--- src/rtl/seq_fsm_pat_det_mo_pkg.sv ---
// Shared helpers for the serial pattern detector: state width, KMP next-state
// function and overlap mode constants.
package seq_fsm_pkg;

    localparam logic OVL_ON  = 1'b1;
    localparam logic OVL_OFF = 1'b0;

    // State counts matched bits 0..pat_w, so it needs pat_w+1 codes.
    function automatic int st_w(input int pat_w);
        return $clog2(pat_w + 1);
    endfunction

    // Next state after holding k matched bits and receiving b: the longest
    // prefix of the pattern that ends the string (first k pattern bits, b).
    // Bit pat_w-1 of pattern is the first bit on the wire.
    function automatic int kmp_next(input int pat_w, input logic [15:0] pattern,
                                    input int k, input logic b);
        int          best;
        logic        ok;
        logic [16:0] s;
        best = 0;
        s    = '0;
        for (int i = 0; i < k; i++) s[i] = pattern[pat_w-1-i];
        s[k] = b;
        for (int j = 1; j <= pat_w; j++) begin
            if (j <= k + 1) begin
                ok = 1'b1;
                for (int i = 0; i < j; i++)
                    if (pattern[pat_w-1-i] != s[k+1-j+i]) ok = 1'b0;
                if (ok) best = j;
            end
        end
        return best;
    endfunction

endpackage

--- src/rtl/seq_fsm_pat_det_mo_if.sv ---
// Bus of the pattern detector; sticky `seen` exists only with
// SEQ_FSM_PAT_DET_STICKY_EN defined.
interface seq_fsm_pat_det_mo_if
    import seq_fsm_pkg::*;
#(
    parameter int PAT_W = 3,
    parameter int CNT_W = 8
);
    localparam int SW = st_w(PAT_W);

    logic             in_;
    logic             in_val;
    logic             overlap;
    logic             cnt_clr;
    logic [SW-1:0]    state;
    logic             out;
    logic [CNT_W-1:0] match_cnt;
`ifdef SEQ_FSM_PAT_DET_STICKY_EN
    logic             seen;

    modport master (output in_, in_val, overlap, cnt_clr,
                    input  state, out, match_cnt, seen);
    modport slave  (input  in_, in_val, overlap, cnt_clr,
                    output state, out, match_cnt, seen);
`else
    modport master (output in_, in_val, overlap, cnt_clr,
                    input  state, out, match_cnt);
    modport slave  (input  in_, in_val, overlap, cnt_clr,
                    output state, out, match_cnt);
`endif

endinterface

--- src/rtl/seq_fsm_pat_det_mo_next.sv ---
// Combinational next-state logic: (state, in_, overlap) -> state_next, with the
// KMP transition table built at elaboration.
module seq_fsm_pat_next
    import seq_fsm_pkg::*;
#(
    parameter int               PAT_W   = 3,
    parameter logic [PAT_W-1:0] PATTERN = 3'b101,
    parameter int               SW      = st_w(PAT_W)
) (
    input  logic [SW-1:0] state,
    input  logic          in_,
    input  logic          overlap,
    output logic [SW-1:0] state_next
);

    logic [PAT_W:0][1:0][SW-1:0] tbl;

    for (genvar k = 0; k <= PAT_W; k++) begin : g_k
        for (genvar b = 0; b < 2; b++) begin : g_b
            localparam logic [SW-1:0] NXT = SW'(kmp_next(PAT_W, 16'(PATTERN), k, 1'(b)));
            assign tbl[k][b] = NXT;
        end
    end

    always_comb begin
        state_next = '0;
        for (int k = 0; k <= PAT_W; k++)
            if (state == SW'(k)) state_next = tbl[k][in_];
        // Non-overlap mode restarts from scratch after a full match.
        if (state == SW'(PAT_W) && overlap == OVL_OFF)
            state_next = (in_ == PATTERN[PAT_W-1]) ? SW'(1) : SW'(0);
    end

endmodule

--- src/rtl/seq_fsm_pat_det_mo.sv ---
// Moore serial pattern detector with input qualifier, overlap mode and a
// saturating match counter. Optional sticky flag: SEQ_FSM_PAT_DET_STICKY_EN.
module seq_fsm_pat_det_mo
    import seq_fsm_pkg::*;
#(
    parameter int               PAT_W   = 3,
    parameter logic [PAT_W-1:0] PATTERN = 3'b101,
    parameter int               CNT_W   = 8
) (
    input logic                 clk,
    input logic                 reset,
    seq_fsm_pat_det_mo_if.slave bus
);

    localparam int SW = st_w(PAT_W);

    logic [SW-1:0]    state_q, state_d, state_nxt;
    logic [CNT_W-1:0] cnt_q, cnt_d;
    logic             inc;

    seq_fsm_pat_next #(
        .PAT_W   (PAT_W),
        .PATTERN (PATTERN),
        .SW      (SW)
    ) u_next (
        .state      (state_q),
        .in_        (bus.in_),
        .overlap    (bus.overlap),
        .state_next (state_nxt)
    );

    always_comb begin
        inc     = bus.in_val && (state_nxt == SW'(PAT_W));
        state_d = bus.in_val ? state_nxt : state_q;
        cnt_d   = cnt_q;
        // A clear coinciding with a match keeps that match.
        if (bus.cnt_clr)
            cnt_d = inc ? CNT_W'(1) : '0;
        else if (inc && cnt_q != {CNT_W{1'b1}})
            cnt_d = cnt_q + CNT_W'(1);
    end

    always_ff @(posedge clk or posedge reset) begin
        if (reset) begin
            state_q <= '0;
            cnt_q   <= '0;
        end else begin
            state_q <= state_d;
            cnt_q   <= cnt_d;
        end
    end

    assign bus.state     = state_q;
    assign bus.out       = (state_q == SW'(PAT_W));
    assign bus.match_cnt = cnt_q;

`ifdef SEQ_FSM_PAT_DET_STICKY_EN
    logic seen_q, seen_d;

    always_comb begin
        seen_d = bus.cnt_clr ? inc : (seen_q | inc);
    end

    always_ff @(posedge clk or posedge reset) begin
        if (reset) seen_q <= 1'b0;
        else       seen_q <= seen_d;
    end

    assign bus.seen = seen_q;
`endif

endmodule

--- src/flat_wrapper.sv ---
// flat-port wrapper written by rule: the top's interface ports become plain ports
module seq_fsm_pat_det_mo_flat import seq_fsm_pkg::*;
#(
    parameter int               PAT_W   = 3,
    parameter logic [PAT_W-1:0] PATTERN = 3'b101,
    parameter int               CNT_W   = 8
)
  (clk, reset, bus_in_, bus_in_val, bus_overlap, bus_cnt_clr, bus_state, bus_out, bus_match_cnt);
  seq_fsm_pat_det_mo_if #(.PAT_W(PAT_W), .CNT_W(CNT_W)) bus_i ();
  input logic clk;
  input logic reset;
  input wire logic [$bits(bus_i.in_)-1:0] bus_in_;
  input wire logic [$bits(bus_i.in_val)-1:0] bus_in_val;
  input wire logic [$bits(bus_i.overlap)-1:0] bus_overlap;
  input wire logic [$bits(bus_i.cnt_clr)-1:0] bus_cnt_clr;
  output wire logic [$bits(bus_i.state)-1:0] bus_state;
  output wire logic [$bits(bus_i.out)-1:0] bus_out;
  output wire logic [$bits(bus_i.match_cnt)-1:0] bus_match_cnt;
  assign bus_i.in_ = bus_in_;
  assign bus_i.in_val = bus_in_val;
  assign bus_i.overlap = bus_overlap;
  assign bus_i.cnt_clr = bus_cnt_clr;
  assign bus_state = bus_i.state;
  assign bus_out = bus_i.out;
  assign bus_match_cnt = bus_i.match_cnt;
  seq_fsm_pat_det_mo #(.PAT_W(PAT_W), .PATTERN(PATTERN), .CNT_W(CNT_W)) u_core (.clk(clk), .reset(reset), .bus(bus_i));
endmodule
--- config.mk ---
export PLATFORM = ihp-sg13g2
export DESIGN_NAME = seq_fsm_pat_det_mo_flat
export DESIGN_NICKNAME = d
export VERILOG_FILES = /design/src/rtl/seq_fsm_pat_det_mo_pkg.sv /design/src/rtl/seq_fsm_pat_det_mo_if.sv /design/src/rtl/seq_fsm_pat_det_mo_next.sv /design/src/rtl/seq_fsm_pat_det_mo.sv /design/src/flat_wrapper.sv
export SDC_FILE = /design/constraint.sdc
export NUM_CORES = 1
export LEC_CHECK = 0
export ABC_AREA = 1
export BUFFER_PORTS_ARGS = -buffer_cell sg13g2_buf_2
export CAP_MARGIN = 20
export CELL_PAD_IN_SITES_DETAIL_PLACEMENT = 0
export CELL_PAD_IN_SITES_GLOBAL_PLACEMENT = 2
export CORE_AREA = 18 18 81 84
export CTS_BUF_LIST = sg13g2_buf_16
export DETAILED_ROUTE_END_ITERATION = 12
export DIE_AREA = 0 0 99 102
export PLACE_DENSITY = 0.74
export SLEW_MARGIN = 10
export SYNTH_ARGS = -nofsm -noshare
export SYNTH_HDL_FRONTEND = slang
export SYNTH_HIERARCHICAL = 1
export SYNTH_SLANG_ARGS = --single-unit
--- constraint.sdc ---
create_clock -name clk -period 2.7 [get_ports clk]
set_input_delay 0.27 -clock clk [delete_from_list [all_inputs] [get_ports clk]]
set_output_delay 0.27 -clock clk [all_outputs]
set_load 0.01 [all_outputs]
==> results.sh, run 1 <==
export IMPL_status="finished, final reports clean"
export IMPL_slew_headroom_pct=92.7
export IMPL_path_clk_slew_ns=0.02
export IMPL_ys_warn_count=5
export IMPL_rr_endpoint="u_core/bus.match_cnt[5]"
export IMPL_num_rows=17
export IMPL_grt_pass1_vias=566
export IMPL_start_kind="flop"
export IMPL_crit_path_end_kind="flop"
export IMPL_hold_buffers=0
export IMPL_cts_tree="done"
export IMPL_num_antenna_cells=0
export IMPL_hold_path_class="reg2reg"
export IMPL_rsz0062_at_grt="no"
export IMPL_synth_area_um2=1050
export IMPL_fin_worst_skew_ns=0.000433
export IMPL_placed_cell_area_um2=1200
export IMPL_detailed_place_hpwl_um=1560
export IMPL_synth_seq_cells=10
export IMPL_hold_viol=0
export IMPL_wl_metal2_um=952
export IMPL_place_congestion=0.455
export IMPL_clkSinkCount=10
export IMPL_vias_per_cell=5.49
export IMPL_die_height_um=102
export IMPL_synth_fp_nets=85
export IMPL_first_pass_iters=4
export IMPL_finalInstanceArea_um2=1340
export IMPL_drv_fanout=0
export IMPL_register_area_um2=490
export IMPL_grt_use_total_pct=3.16
export IMPL_synth_area_leader_cell="dfrbpq_1"
export IMPL_synth_top_area_share_pct=46.8
export IMPL_ant_nets=0
export IMPL_clock_latency_ns=0.12
export IMPL_wl_per_cell_um=19.8
export IMPL_n_tap_cell=0
export IMPL_cts_buffers=3
export IMPL_htree_levels=1
export IMPL_drv_slew=0
export IMPL_drt_first_iter_violations=19
export IMPL_avgSynthCellArea_um2=13.3
export IMPL_path_max_fanout=8
export IMPL_cp_slowest_cell="dfrbpq_1"
export IMPL_grt_pass1_wl_um=3330
export IMPL_wl_metal4_um=23
export IMPL_cts_resized=0
export IMPL_rr_worst_depth=7
export IMPL_ys_top_cells_by_area="dfrbpq_1 (47%), nand2_1 (14%), nand3_1 (7.8%)"
export IMPL_port_buffers=16
export IMPL_setup_viol=0
export IMPL_multi_input_area_um2=474
export IMPL_synth_distinct_cells=16
export IMPL_post_cts_setup_buffers=0
export IMPL_dr_total_vias=544
export IMPL_cpPeakStageDelay_ns=0.24
export IMPL_crit_chain="nand3_1 > nor3_2 > nand4_1 > nand2_2 > nand2_2 > nand2_1 > nand2_1"
export IMPL_die_area_um2=10100
export IMPL_min_period_ns=1.19
export IMPL_arrival_ns=1.19
export IMPL_setup_tns_ns=0
export IMPL_rrSetupSlack_ns=1.51
export IMPL_max_freq_mhz=842
export IMPL_dieWidth_um=99
export IMPL_reg2reg_from="u_core/bus.match_cnt[0]"
export IMPL_start_util_pct=26.1
export IMPL_cp_data_required_time_ns=2.70
export IMPL_ys_seq_area_share_pct=46.8
export IMPL_worst_ir_drop_vdd_mv=1.16
export IMPL_worstHoldEndpoint="u_core/bus.match_cnt[7]"
export IMPL_grt_max_degree=9
export IMPL_total_power_mw=0.461
export IMPL_filler_cell_count=282
export IMPL_min_from="u_core/bus.match_cnt[7]"
export IMPL_p_per_area_nw_per_um2=345
export IMPL_clockBufferDepth=2
export IMPL_maxCapViolCount=0
export IMPL_dr_wl_metal3_um=987
export IMPL_wl_um=1960
export IMPL_drive_above_1_share_pct=27.3
export IMPL_syn_to_final_growth_pct=27.6
export IMPL_coreArea_um2=4010
export IMPL_worst_slew_pin_slew_ns=0.183
export IMPL_whs_path_depth=2
export IMPL_nets=107
export IMPL_power_leakage_nw=172
export IMPL_drc=0
export IMPL_root_buffer="buf_16"
export IMPL_grt_overflow_total=0
export IMPL_pin_count=17
export IMPL_worstSetupPathType="reg2reg"
export IMPL_fin_crit_sh_pct=44.0
export IMPL_synth_cells=79
export IMPL_antenna_found_initial=0
power by group:
part	internal, mW	switching (mW)
registers	0.212	0.00773
logic	0.0145	0.0194
clock network	0.161	0.0454
total	0.388	0.0725
worst max-delay path: cells and delay by family, from the launching register on:
kind | cells | cell delay (ns)
simple gates | 7 | 0.84
flops | 1 | 0.24
registers in the layout (all words and copies together) (netlist names):
| signal | cells |
|---|---|
| u_core/bus.state | 2 |
| u_core/bus.match_cnt | 8 |
cell usage after synthesis, drive strengths merged:
cell / instances
buf: 2
a21oi: 4
o21ai: 3
nand3: 9
dfrbpq: 10
nand4: 1
nand2: 23
nor2: 9
nor2b: 1
nor3: 6
inv: 11
area by class of cell:
| class | instances | share of cell area (%) |
|---|---|---|
| Clock buffer | 3 | 10.2 |
| Inverter | 11 | 5.16 |
| Multi-Input combinational cell | 56 | 35.5 |
| Sequential cell | 10 | 36.7 |
| Timing Repair Buffer | 19 | 12.5 |
how the worst max path moves through the flow:
stage | from | endpoint | depth (start not counted)
floorplan | u_core/bus.match_cnt[0] | u_core/bus.match_cnt[0] | 7
global placement | bus_in_ | u_core/bus.match_cnt[6] | 10
detailed placement | bus_in_ | u_core/bus.match_cnt[4] | 10
CTS | u_core/bus.match_cnt[0] | u_core/bus.match_cnt[4] | 7
global route | u_core/bus.match_cnt[0] | u_core/bus.match_cnt[6] | 7
finish | u_core/bus.match_cnt[0] | u_core/bus.match_cnt[5] | 7
layout by cell type (no fill, tap or decap):
| master | n |
|---|---|
| a21oi_1 | 4 |
| buf_1 | 3 |
| buf_16 | 3 |
| buf_2 | 16 |
| dfrbpq_1 | 10 |
| inv_1 | 8 |
| inv_2 | 2 |
| inv_4 | 1 |
| nand2_1 | 20 |
| nand2_2 | 3 |
| nand3_1 | 9 |
| nand4_1 | 1 |
| nor2_1 | 8 |
| nor2_2 | 1 |
| nor2b_1 | 1 |
| nor3_1 | 5 |
| nor3_2 | 1 |
| o21ai_1 | 3 |
per-layer routing:
layer	global-route usage, %	vias to the layer above	share of wire [%]
Metal3	5.28	8	50
Metal2	7.57	237	49
Metal1	-	299	-
Metal5	0	-	0
Metal4	0	0	1.2
stage by stage:
stage          setup WS [ns]  hold WS [ns]  util [%]  std cells
6_report                1.51         0.301      33.3         99
5_1_grt                 1.34         0.317      33.3         99
4_1_cts                 1.52         0.307      33.3         99
3_5_place_dp            1.50         0.298      29.9         96
3_3_place_gp            1.52         0.293      29.9         96
2_1_floorplan           1.69         0.297         -         79
cells by family after synthesis:
logic type,after synthesis,synth area share (%)
flip-flops,10,46.8
buffers and inverters,13,7.97
AO/OA/AOI/OAI,7,6.07
AND/OR/NAND/NOR,49,39.2
(Power assumes the default switching activity.)
==> inputs of run 2 (changes only) <==
- clock period: 2.7 -> 1.1 ns (I/O delays scaled with it)
==> results.sh, run 2 (synthesis gave the netlist of run 1 again) <==
export IMPL_status="finished, final reports clean"
export IMPL_fin_worst_skew_ns=0.000476
export IMPL_hold_path_class="in2reg"
export IMPL_cpPeakStageDelay_ns=0.18
export IMPL_rr_worst_depth=8
export IMPL_grt_use_total_pct=3.41
export IMPL_grt_busiest_layer="Metal2"
export IMPL_drt_first_iter_violations=38
export IMPL_die_height_um=102
export IMPL_ant_nets=0
export IMPL_path_max_fanout=4
export IMPL_num_antenna_cells=0
export IMPL_largest_reg_flops=8
export IMPL_pin_count=17
export IMPL_num_rows=17
export IMPL_register_area_um2=492
export IMPL_arrival_ns=1.06
export IMPL_placed_cell_area_um2=1240
export IMPL_setup_ws_ns=0.0422
export IMPL_path_clk_slew_ns=0.02
export IMPL_cts_tree="done"
export IMPL_worst_ir_drop_vdd_mv=4.33
export IMPL_die_area_um2=10100
export IMPL_fin_crit_sh_pct=96.2
export IMPL_clkSinkCount=10
export IMPL_coreArea_um2=4010
export IMPL_rrSetupSlack_ns=0.04
export IMPL_max_freq_mhz=945
export IMPL_min_from="bus_in_val"
export IMPL_power_leakage_nw=165
export IMPL_clockBufferDepth=2
export IMPL_htree_levels=1
export IMPL_grtUsagemetal3_pct=5.50
export IMPL_grt_pass1_wl_um=3540
export IMPL_grt_overflow_total=0
export IMPL_crit_buf_inv=1
export IMPL_start_kind="flop"
export IMPL_syn_to_final_growth_pct=39.2
export IMPL_wl_per_cell_um=20.5
export IMPL_drv_fanout=0
export IMPL_dp_cells=101
export IMPL_drive_above_1_share_pct=37.6
export IMPL_hold_buffers=0
export IMPL_whs_path_depth=2
export IMPL_pre_cts_slack_ns=0.00373
export IMPL_crit_path_end_kind="flop"
export IMPL_grtUsagemetal4_pct=0
export IMPL_clock_latency_ns=0.12
export IMPL_use_metal2_pct=8.42
export IMPL_first_pass_iters=4
export IMPL_worst_slew_pin_slew_ns=0.236
export IMPL_rsz0062_at_grt="yes"
export IMPL_worstSetupPathType="reg2reg"
export IMPL_antenna_found_initial=0
export IMPL_final_common_cell="buf_2"
export IMPL_setup_viol=0
export IMPL_grt_pass1_vias=590
export IMPL_min_period_ns=1.06
export IMPL_nets=117
export IMPL_detailed_place_hpwl_um=1650
export IMPL_rr_endpoint="u_core/bus.match_cnt[5]"
export IMPL_dieWidth_um=99
export IMPL_finalInstanceArea_um2=1460
export IMPL_slew_headroom_pct=90.6
export IMPL_most_common_layout_cells="buf_2 (19), nand2_1 (15), buf_1 (9), nand3_1 (9), dfrbpq_1 (9)"
export IMPL_drv_slew=0
export IMPL_reg2reg_from="u_core/bus.match_cnt[0]"
export IMPL_cp_slowest_cell="dfrbpq_1"
export IMPL_maxCapViolCount=0
export IMPL_multi_input_area_um2=506
export IMPL_worstHoldEndpoint="u_core/bus.state[0]"
export IMPL_filler_cell_count=279
export IMPL_total_power_mw=1.15
export IMPL_place_congestion=0.461
export IMPL_n_tap_cell=0
export IMPL_dr_total_vias=567
export IMPL_final_cells=109
export IMPL_port_buffers=16
export IMPL_hold_viol=0
export IMPL_p_per_area_nw_per_um2=792
export IMPL_root_buffer="buf_16"
export IMPL_cp_data_required_time_ns=1.10
export IMPL_vias_per_cell=5.20
export IMPL_start_util_pct=26.1
export IMPL_crit_start="u_core/bus.match_cnt[0]"
export IMPL_drc=0
export IMPL_grt_max_degree=9
export IMPL_crit_chain="nand3_1 > nor3_2 > nand4_1 > nand2_2 > nand2_2 > buf_2 > nand2_1 > nand2_1"
export IMPL_finish_utilization_pct=36.3
export IMPL_crit_family="simple AND/OR/NAND/NOR gates"
export IMPL_wl_um=2240
export IMPL_cts_buffers=3
==> run 2: cell type report <==
class | instances | share of cell area (%)
Sequential cell | 10 | 33.7
Inverter | 11 | 4.86
Clock buffer | 3 | 9.34
Multi-Input combinational cell | 56 | 34.7
Timing Repair Buffer | 29 | 17.3
==> run 2: report_power, final <==
| group | switching [mW] | internal [mW] | total, mW |
|---|---|---|---|
| Sequential | 0.0112 | 0.521 | 0.533 |
| Combinational | 0.0622 | 0.0456 | 0.108 |
| Clock | 0.117 | 0.396 | 0.513 |
| Total | 0.190 | 0.963 | 1.15 |
==> run 2: timing repair <==
item,4_1_cts,5_1_grt
endpoints found under the setup margin,1,7
pin swaps,1,4
setup buffers,1,4
resized for setup,0,12
endpoints found under the hold margin,0,0
==> run 2: per-stage QoR <==
step	TNS [ns]	hold slack (ns)
finish	0	0.165
global route	-0.242	0.170
CTS	0	0.162
detailed placement	0	0.288
global placement	-0.192	0.284
floorplan	0	0.186
==> run 2: routing by layer <==
metal / up-vias / wire length (um)
Metal3: 2 / 1030
Metal4: 0 / 5
Metal1: 322 / -
Metal2: 243 / 1200
Metal5: - / 0
==> run 2: how the worst max path moves through the flow <==
| stage | to | slack, ns | depth (start not counted) |
|---|---|---|---|
| floorplan | u_core/bus.match_cnt[0] | 0.09 | 7 |
| global placement | u_core/bus.match_cnt[1] | -0.03 | 7 |
| detailed placement | u_core/bus.match_cnt[0] | 0.004 | 7 |
| CTS | u_core/bus.match_cnt[0] | 0.03 | 7 |
| global route | u_core/bus.match_cnt[2] | -0.04 | 8 |
| finish | u_core/bus.match_cnt[5] | 0.04 | 8 |
==> run 2: worst reg2reg max path: stages, from the launching register on <==
cell and delay [ns]:
dfrbpq_1 0.18, nand3_1 0.14, nor3_2 0.17, nand4_1 0.14, nand2_2 0.08, nand2_2 0.06
buf_2 0.10, nand2_1 0.04, nand2_1 0.04
==> inputs of run 3 (changes only) <==
- CORE_AREA: 18 18 81 84 -> 20 20 83 86
- DIE_AREA: 0 0 99 102 -> 0 0 103 106
- SETUP_SLACK_MARGIN: unset -> 0.15
==> results.sh, run 3 (synthesis gave the netlist of run 1 again) <==
export IMPL_path_max_fanout=4
export IMPL_drt_first_iter_violations=45
export IMPL_path_clk_slew_ns=0.02
export IMPL_slew_headroom_pct=91.0
export IMPL_grt_overflow_total=0
export IMPL_num_rows=16
export IMPL_num_antenna_cells=0
export IMPL_cpPeakStageDelay_ns=0.18
export IMPL_n_tap_cell=0
export IMPL_nets=120
export IMPL_drc=0
export IMPL_worst_ir_drop_vdd_mv=3.24
export IMPL_wl_um=2330
export IMPL_clockBufferDepth=2
export IMPL_cp_slowest_cell="dfrbpq_2"
export IMPL_root_buffer="buf_16"
export IMPL_die_height_um=106
export IMPL_pin_count=17
export IMPL_fin_worst_skew_ns=0.00211
export IMPL_rrSetupSlack_ns=0.07
export IMPL_antenna_found_initial=0
export IMPL_seqPwrFrac_pct=45.3
export IMPL_worst_slew_pin_slew_ns=0.225
export IMPL_clock_latency_ns=0.12
export IMPL_start_util_pct=27.7
export IMPL_detailed_place_hpwl_um=1670
export IMPL_grt_use_total_pct=3.03
export IMPL_setup_viol=0
export IMPL_cp_data_required_time_ns=1.10
export IMPL_drv_slew=0
export IMPL_hold_buffers=0
export IMPL_clkSinkCount=10
export IMPL_first_pass_iters=4
export IMPL_hold_viol=0
export IMPL_dr_total_vias=598
export IMPL_max_freq_mhz=972
export IMPL_largest_reg_flops=8
export IMPL_htree_levels=1
export IMPL_drv_fanout=0
export IMPL_grt_max_degree=9
export IMPL_p_comb_share_pct=10.3
export IMPL_start_kind="flop"
export IMPL_min_from="bus_in_val"
export IMPL_min_period_ns=1.03
export IMPL_p_per_area_nw_per_um2=767
export IMPL_intPower_mw=0.978
export IMPL_swShare_pct=17.3
export IMPL_fin_crit_sh_pct=93.6
export IMPL_critPathMostFrequentCell="nand2_2"
export IMPL_grt_pass1_vias=572
export IMPL_syn_to_final_growth_pct=47.3
export IMPL_grt_pass1_wl_um=3470
export IMPL_worstSetupPathType="reg2reg"
export IMPL_hold_path_class="in2reg"
export IMPL_cts_buffers=3
export IMPL_wl_per_cell_um=20.6
export IMPL_final_common_cell="buf_2"
export IMPL_power_leakage_nw=148
export IMPL_status="finished, final reports clean"
export IMPL_p_sw_mw=0.204
export IMPL_rsz0062_at_grt="yes"
export IMPL_vias_per_cell=5.29
export IMPL_dieWidth_um=103
export IMPL_setup_tns_ns=0
export IMPL_reg2reg_from="u_core/bus.match_cnt[0]"
export IMPL_drive_above_1_share_pct=45.1
export IMPL_cts_tree="done"
export IMPL_arrival_ns=1.03
export IMPL_most_common_layout_cells="buf_2 (18), nand2_2 (15), buf_1 (12), inv_1 (9), nand3_1 (9)"
export IMPL_clkPwrFrac_pct=44.4
export IMPL_crit_buf_inv=1
export IMPL_crit_chain="nand3_1 > nor3_2 > nand4_1 > nand2_2 > nand2_2 > buf_8 > nand2_2 > nand2_2"
export IMPL_ant_nets=0
export IMPL_port_buffers=16
export IMPL_maxCapViolCount=0
export IMPL_place_congestion=0.478
export IMPL_crit_start="u_core/bus.match_cnt[0]"
export IMPL_crit_family="simple AND/OR/NAND/NOR gates"
export IMPL_die_area_um2=10900
export IMPL_coreArea_um2=3770
export IMPL_crit_path_end_kind="flop"
export IMPL_total_power_mw=1.18
## run 3: cell count changes in the layout (fill, tap and decap cells not counted), moves of 3 or more
| cell | change |
|---|---|
| buf_1 | +3 |
| dfrbpq_1 | -3 |
| dfrbpq_2 | +3 |
| nand2_1 | -7 |
| nand2_2 | +7 |
## run 3: power by group through the flow
stage	Combinational, mW	Sequential, mW	Clock [mW]
3_3_place_gp	0.105	0.536	0
3_5_place_dp	0.104	0.537	0
5_1_grt	0.136	0.538	0.545
4_1_cts	0.106	0.534	0.528
2_1_floorplan	0.0424	0.548	0
6_report	0.122	0.536	0.525
## run 3: cell type report
class	instances	area, um2
Timing Repair Buffer	32	298
Inverter	11	68.9
Clock inverter	1	5.44
Multi-Input combinational cell	56	537
Fill cell	250	2230
Clock buffer	3	136
Sequential cell	10	497
## run 3: metal layers
layer	wire length (um)	share of wire, %	track usage [%]
Metal5	0	0	0
Metal4	76	3.3	0
Metal3	963	41	4.54
Metal2	1290	55	8.14
## run 3: final timing paths
kind / cells past startpoint / endpoint
worst min register to register: 2 / u_core/bus.match_cnt[7]
max in group asynchronous: 3 / u_core/bus.match_cnt[5]
worst max register to register: 8 / u_core/bus.match_cnt[5]
min in group asynchronous: 2 / u_core/bus.match_cnt[2]
worst min-delay path: 2 / u_core/bus.state[1]
worst max-delay path: 8 / u_core/bus.match_cnt[5]
## run 3: what timing repair did
action | in CTS | in global routing
resized for setup | 2 | 20
pin swaps | 2 | 3
setup endpoints to repair | 7 | 8
setup buffers | 3 | 3
## run 3: worst reg2reg max path, delay by kind of cell, from the launching register on
family	cells	stage delay, ns
AND/OR/NAND/NOR	7	0.64
flip-flops	1	0.18
buffers and inverters	1	0.10
## run 3: per-stage QoR
step	hold WS, ns	worst slack (ns)	std cells	area (um2)	utilization, %
final	0.156	0.0707	113	1540	40.9
after global routing	0.161	0.0170	113	1540	40.9
after CTS	0.155	0.125	110	1420	37.7
after detailed placement	0.282	0.0470	103	1250	33.2
after global placement	0.276	0.0747	103	1250	33.2
after floorplan	0.186	0.101	79	1050	-
